===== config.mk =====
export PLATFORM = asap7
export DESIGN_NAME = serial_offset_code_converter
export DESIGN_NICKNAME = d
export VERILOG_FILES = /design/src/rtl/serial_offset_code_converter.sv
export SDC_FILE = /design/constraint.sdc
export NUM_CORES = 1
export LEC_CHECK = 0
export BUFFER_PORTS_ARGS = -buffer_cell BUFx2_ASAP7_75t_R
export CAP_MARGIN = 20
export CORE_AREA = 1.2 1.2 5.3 5.5
export CORNER = BC
export DETAILED_ROUTE_END_ITERATION = 6
export DIE_AREA = 0 0 6.5 6.7
export GPL_ROUTABILITY_DRIVEN = 0
export HOLD_SLACK_MARGIN = 6.0
export PLACE_DENSITY = 0.7
export SLEW_MARGIN = 20
export SYNTH_ARGS = -nofsm -noshare
export SYNTH_HDL_FRONTEND = slang
export SYNTH_SLANG_ARGS = --single-unit

===== constraint.sdc =====
# times in ps, capacitances in fF
create_clock -name clk -period 177 [get_ports clk]
set_input_delay 17.7 -clock clk [delete_from_list [all_inputs] [get_ports clk]]
set_output_delay 17.7 -clock clk [all_outputs]
set_load 1 [all_outputs]

===== src/rtl/serial_offset_code_converter.sv =====
// Bit-serial, LSB-first offset-code converter: per W-bit word, adds OFFSET
// (binary -> excess-K) or subtracts it (excess-K -> binary), one bit per clock.
module serial_offset_code_converter #(
  parameter int W      = 4,
  parameter int OFFSET = 3
) (
  input  logic clk,
  input  logic rst,
  input  logic in,
  input  logic in_valid,
  input  logic sof,
  input  logic mode,
  output logic out,
  output logic out_valid,
  output logic word_done,
  output logic err
);

  localparam int            CW = (W > 2) ? $clog2(W) : 1;
  localparam logic [W-1:0]  K  = W'(OFFSET);

  logic [CW-1:0] r_cnt;
  logic          r_carry;
  logic          r_mode;

  logic [CW-1:0] w_idx;
  logic          w_bit0;
  logic          w_last;
  logic          w_k;
  logic          w_mode;
  logic          w_cin;
  logic          w_gen;
  logic          w_r;
  logic          w_cnext;

  // Handshake: a bit is consumed only in a cycle with in_valid high; sof with
  // in_valid restarts the word at bit 0. Outputs follow one cycle later.
  always_comb begin
    w_idx   = sof ? '0 : r_cnt;
    w_bit0  = (w_idx == '0);
    w_last  = (w_idx == CW'(W - 1));
    w_k     = K[w_idx];
    w_mode  = w_bit0 ? mode : r_mode;
    w_cin   = w_bit0 ? 1'b0 : r_carry;
    // Borrow generation is carry generation with the data bit inverted.
    w_gen   = w_mode ? in : ~in;
    w_r     = in ^ w_k ^ w_cin;
    w_cnext = (w_gen & w_k) | (w_gen & w_cin) | (w_k & w_cin);
  end

  always_ff @(posedge clk or negedge rst) begin
    if (!rst) begin
      r_cnt     <= '0;
      r_carry   <= 1'b0;
      r_mode    <= 1'b0;
      out       <= 1'b0;
      out_valid <= 1'b0;
      word_done <= 1'b0;
      err       <= 1'b0;
    end else begin
      if (in_valid) begin
        r_cnt   <= w_last ? '0 : w_idx + CW'(1);
        r_carry <= w_cnext;
        r_mode  <= w_mode;
        out     <= w_r;
      end
      out_valid <= in_valid;
      word_done <= in_valid & w_last;
      err       <= in_valid & w_last & w_cnext;
    end
  end

endmodule


==> out/metrics.csv, run 1 <==
metric,value,unit
die-area,43.6,µm²
first_pass_iters,2,
timing.critical_path.mode_cell,AO21x2,
synthFlopType,DFFASRHQNx1,
cts_tree,done,
cp.arrival,178,ps
path_clk_slew,11,ps
clk_latency,27,ps
cts.path.max_buffers,2,
fin_hold_ws,7.76,ps
overflow,0,
die_h,6.70,µm
wirelength,102,µm
cts.sinks,8,
vias,455,
required,200,ps
worstMarginPinSlew,49.9,ps
port_buffers,9,
h-tree-depth,1,
max_freq,6470,MHz
start_util,38.8,%
placementRows,15,
ir_drop,4.18,mV
fillers,91,
syn_avg_cell_area,0.148,µm²
routed-wl-m4,13,µm
finClkSkew,1.10,ps
fin_util,52.6,%
first_iter_violations,5,
wire_per_inst,1.07,µm
cap_viol_max_count,0,
rsz0062_at_grt,no,
holdCritPathClass,primary input to flop,
routedLengthm2,36,µm
syn2layout_area_growth,35.8,%
synthSimpleGateAreaFrac,20.4,%
hold_viol,0,
powerDensity,23600,nW/µm²
drv_slew,0,
synthCells,43,
crit_slowest_cell,DFFASRHQNx1,
crit_path_end_kind,flop,
wl_m3,46,µm
synthTopCellsByArea,"DFFASRHQNx1, AOI21x1, INVx1, NAND2x1, OA31x2",
grt_pass1_vias,429,
grt_use_total,3.38,%
yosys-top-cells-count,"DFFASRHQNx1, INVx1, AOI21x1, NAND2x1",
drive_above_1_share,40.0,%
async_flop_share,100,%
die_w,6.50,µm
cp-start-kind,flop,
pre_cts_slack,25.2,ps
cpPeakStageDelay,60,ps
setup_viol,0,
cts_made_buffers,3,
dp_hpwl,82.3,µm
synth_top_area_share,47.7,%
antenna-diode-count,0,
grt_pass1_wl,177,µm
io_pins,10,
vias_per_cell,4.79,
final_antenna_net_count,0,
path_cells,AO21x2 -> AO21x2 -> AND4x1 -> OR3x2,
status,finished clean,
synthDistinctLibCells,21,
yosysSeqAreaShare,47.7,%
grt_max_degree,9,
synthXorXnorAreaFrac,2.75,%
final.setup.tns,0,ps
synth_comb_area_leader,compound AO/OA/AOI/OAI gates,
ys_warn_count,1,
finalCritPeriodShare,87.3,%
core,16.4,µm²
slew_headroom,84.4,%
synth_compound_area_share,21.8,%
synth_area,6.36,µm²
crit_path_max_fanout,6,
synth_seq_cells,8,
synth-adder-area-share,0,%
post-route-worst-setup-slack,22.4,ps
p_leak,3.75,nW
path_class,flop to flop,
yosysTopAreaCell,DFFASRHQNx1,
root_buffer,BUFx2,
drc,0,
period_minus_slack,155,ps
fin_nets,73,
worst paths after layout:
check	from	depth (start not counted)	to	slack [ps]
worst min-delay path	mode	2	r_mode$_DFFE_PN0P_	8
worst max-delay path	r_cnt[1]$_DFFE_PN0P_	4	r_carry$_DFFE_PN0P_	22
worst max register to register	r_cnt[1]$_DFFE_PN0P_	4	r_carry$_DFFE_PN0P_	22
min in group asynchronous	rst	3	r_carry$_DFFE_PN0P_	9
worst min register to register	r_mode$_DFFE_PN0P_	2	r_mode$_DFFE_PN0P_	50
max in group asynchronous	rst	3	r_cnt[1]$_DFFE_PN0P_	156
logic make-up after synthesis:
group | Yosys count
simple gates | 13
other cells | 1
buf+inv | 9
flops | 8
compound gates | 11
xor+xnor | 1
what timing repair did:
item	in CTS	in global routing
hold endpoints to repair	9	0
hold buffers	3	0
setup buffers	0	0
gates resized for setup	0	0
where the power goes:
group	total [mW]	switching [mW]	internal, mW
Clock	0.0455	0.0228	0.0227
Combinational	0.0684	0.0322	0.0362
Sequential	0.0899	0.0164	0.0734
Total	0.204	0.0714	0.132
critical path: cells and delay by family (launching register included):
kind	cells	cell delay, ps
compound gates	2	52
flops	1	60
simple gates	2	37
per-layer routing:
layer / vias up / share of wire [%] / global-route usage [%]
M6: 0 / 0 / 0
M4: 6 / 13 / 1.55
M3: 29 / 45 / 6.17
M5: 0 / 4.9 / 2.47
M2: 241 / 35 / 6.59
M7: - / 0 / 0
M1: 179 / - / -
cells in the final DEF, fill, tap and decap left out, drive strengths merged:
cell and count:
BUF 15, INV 9, DFFASRHQN 8, TIEHI 8
AOI21 3, NAND2 3, OR3 3, AO21 2
AND3 2, OA21 2, AND4 2, NOR2 1
AOI211 1, XNOR2 1, OR4 1, OR2 1
OAI21 1, OA31 1, OA211 1
registers in the layout, summed over array words and instances (netlist names):
register and count:
r_cnt 2, err 1, out 1, out_valid 1, r_carry 1, r_mode 1
word_done 1
through the flow:
step                      std cells  power [mW]  instance area (µm²)
final                            95       0.204                 8.63
after global routing             95       0.213                 8.63
after CTS                        95       0.205                 8.63
after detailed placement         89       0.158                 8.19
after global placement           89       0.157                 8.19
after floorplan                  50       0.143                 6.66
area by class of cell:
| type | instances | area, µm² | share of cell area (%) |
|---|---|---|---|
| well taps | 30 | 0.875 | 10.1 |
| clock buffers | 3 | 0.219 | 2.53 |
| flip-flops and latches | 8 | 3.03 | 35.1 |
| repair buffers | 12 | 0.875 | 10.1 |
| multi-input cells | 25 | 2.86 | 33.1 |
| tie cells | 8 | 0.350 | 4.05 |
| inverters | 9 | 0.423 | 4.90 |
Power figures use the tool's default switching activity.
==> run 2, diff against run 1 <==
GPL_TIMING_DRIVEN = 0   (was unset)
clock period = 200 ps   (was 177 ps; I/O delays follow)
==> run 2 against run 1 <==
Worst hold slack gained 2.3 ps; global-route usage is essentially flat; clock power shrank 13%; combinational power shrank 12%; wire length grew 3.9%; final cell count is the same.
==> out/metrics.csv, run 2 (synthesized netlist as in run 1, its figures left out) <==
metric,value,unit
status,finished clean,
pre_cts_slack,46.2,ps
worstMarginPinSlew,53.9,ps
cp-start-kind,flop,
wl_m3,50,µm
cp.arrival,170,ps
reg2reg_from,r_cnt[1]$_DFFE_PN0P_,
final_cell_mix,"BUFx2, INVx1, DFFASRHQNx1, TIEHIx1",
grt_pass1_vias,466,
layout.cells.most_common,BUFx2,
syn2layout_area_growth,35.8,%
min_to,r_mode$_DFFE_PN0P_,
cts.sinks,8,
drive_above_1_share,40.0,%
dp_cells,89,
grt_max_degree,9,
slew_headroom,83.2,%
crit_path_max_fanout,6,
holdCritPathClass,primary input to flop,
regMostFlops,r_cnt,
final_antenna_net_count,0,
stdcell_count,95,
first_iter_violations,0,
routedLengthm2,42,µm
overflow,0,
routed-wl-m4,9,µm
grt_pass1_wl,184,µm
root_buffer,BUFx2,
largest_reg_flops,2,
drv_slew,0,
fin_nets,73,
r2r_end,err$_DFF_PN0_,
first_pass_iters,1,
finClkSkew,1.04,ps
required,214,ps
die-area,43.6,µm²
drc,0,
cts.path.max_buffers,2,
dp_hpwl,84.5,µm
wirelength,106,µm
min_from,mode,
die_w,6.50,µm
r2r_cells,4,
min_path_cells,2,
r2r_slack,43,ps
crit_path_end_kind,flop,
path_clk_slew,11,ps
max_freq,6380,MHz
clk_latency,27,ps
cts_tree,done,
finalCritPeriodShare,78.3,%
rsz0062_at_grt,no,
die_h,6.70,µm
post-route-worst-setup-slack,43.3,ps
period_minus_slack,157,ps
powerDensity,20900,nW/µm²
vias,466,
antenna-diode-count,0,
hold_viol,0,
wire_per_inst,1.12,µm
placementRows,15,
path_class,flop to flop,
io_pins,10,
grt_use_total,3.39,%
setup_viol,0,
cap_viol_max_count,0,
p_leak,3.75,nW
ir_drop,4.21,mV
port_buffers,9,
final.setup.tns,0,ps
start_util,38.8,%
h-tree-depth,1,
vias_per_cell,4.91,
core,16.4,µm²
cts_made_buffers,3,
fillers,102,
## run 2: cell counts in the layout (fill, tap and decap cells not counted)
Identical to the previous run, type by type.
## run 2: how the worst max path moves through the flow
stage                    startpoint                  end  slack (ps)  cells past startpoint
4_1_cts        r_cnt[1]$_DFFE_PN0P_        err$_DFF_PN0_          44                      4
5_1_grt        r_cnt[1]$_DFFE_PN0P_        err$_DFF_PN0_          41                      4
2_1_floorplan  r_cnt[1]$_DFFE_PN0P_  r_carry$_DFFE_PN0P_          52                      4
3_3_place_gp   r_cnt[1]$_DFFE_PN0P_        err$_DFF_PN0_          47                      4
6_report       r_cnt[1]$_DFFE_PN0P_        err$_DFF_PN0_          43                      4
3_5_place_dp   r_cnt[1]$_DFFE_PN0P_        err$_DFF_PN0_          46                      4
## run 2: metal layers
metal | part of all wire (%) | vias to the layer above | GRT usage, %
M5 | 3.8 | 0 | 2.16
M4 | 8.5 | 6 | 1.07
M3 | 47 | 18 | 6.71
M6 | 0 | 0 | 0
M1 | - | 178 | -
M7 | 0 | - | 0
M2 | 40 | 264 | 6.75
## run 2: repair_timing
item / CTS / global route
hold endpoints to repair: 9 / 0
gates resized for setup: 0 / 0
hold buffers: 3 / 0
setup buffers: 0 / 0
## run 2: critical path: stages, from the launching register on
cell	delay (ps)
DFFASRHQNx1	61
AO21x2	32
AO21x2	21
XNOR2x1	9
AND3x1	18
## run 2: power by group
group	internal (mW)	switching, mW	total, mW
clock network	0.0201	0.0195	0.0396
logic	0.0321	0.0282	0.0603
registers	0.0650	0.0153	0.0803
total	0.117	0.0630	0.180
## run 2: cell type report
cell class              instances  area, µm²  area share (%)
repair buffers                 12      0.875            10.1
clock buffers                   3      0.219            2.53
well taps                      30      0.875            10.1
flip-flops and latches          8       3.03            35.1
tie cells                       8      0.350            4.05
multi-input cells              25       2.86            33.1
inverters                       9      0.423            4.90
## run 2: metrics by stage
stage	total power, mW	util [%]	cell area, µm²	hold slack, ps
final	0.180	52.6	8.63	10.0
after global routing	0.187	52.6	8.63	9.90
after CTS	0.181	52.6	8.63	9.79
after detailed placement	0.141	50.0	8.19	25.1
after global placement	0.139	50.0	8.19	25.1
after floorplan	0.127	-	6.66	3.10
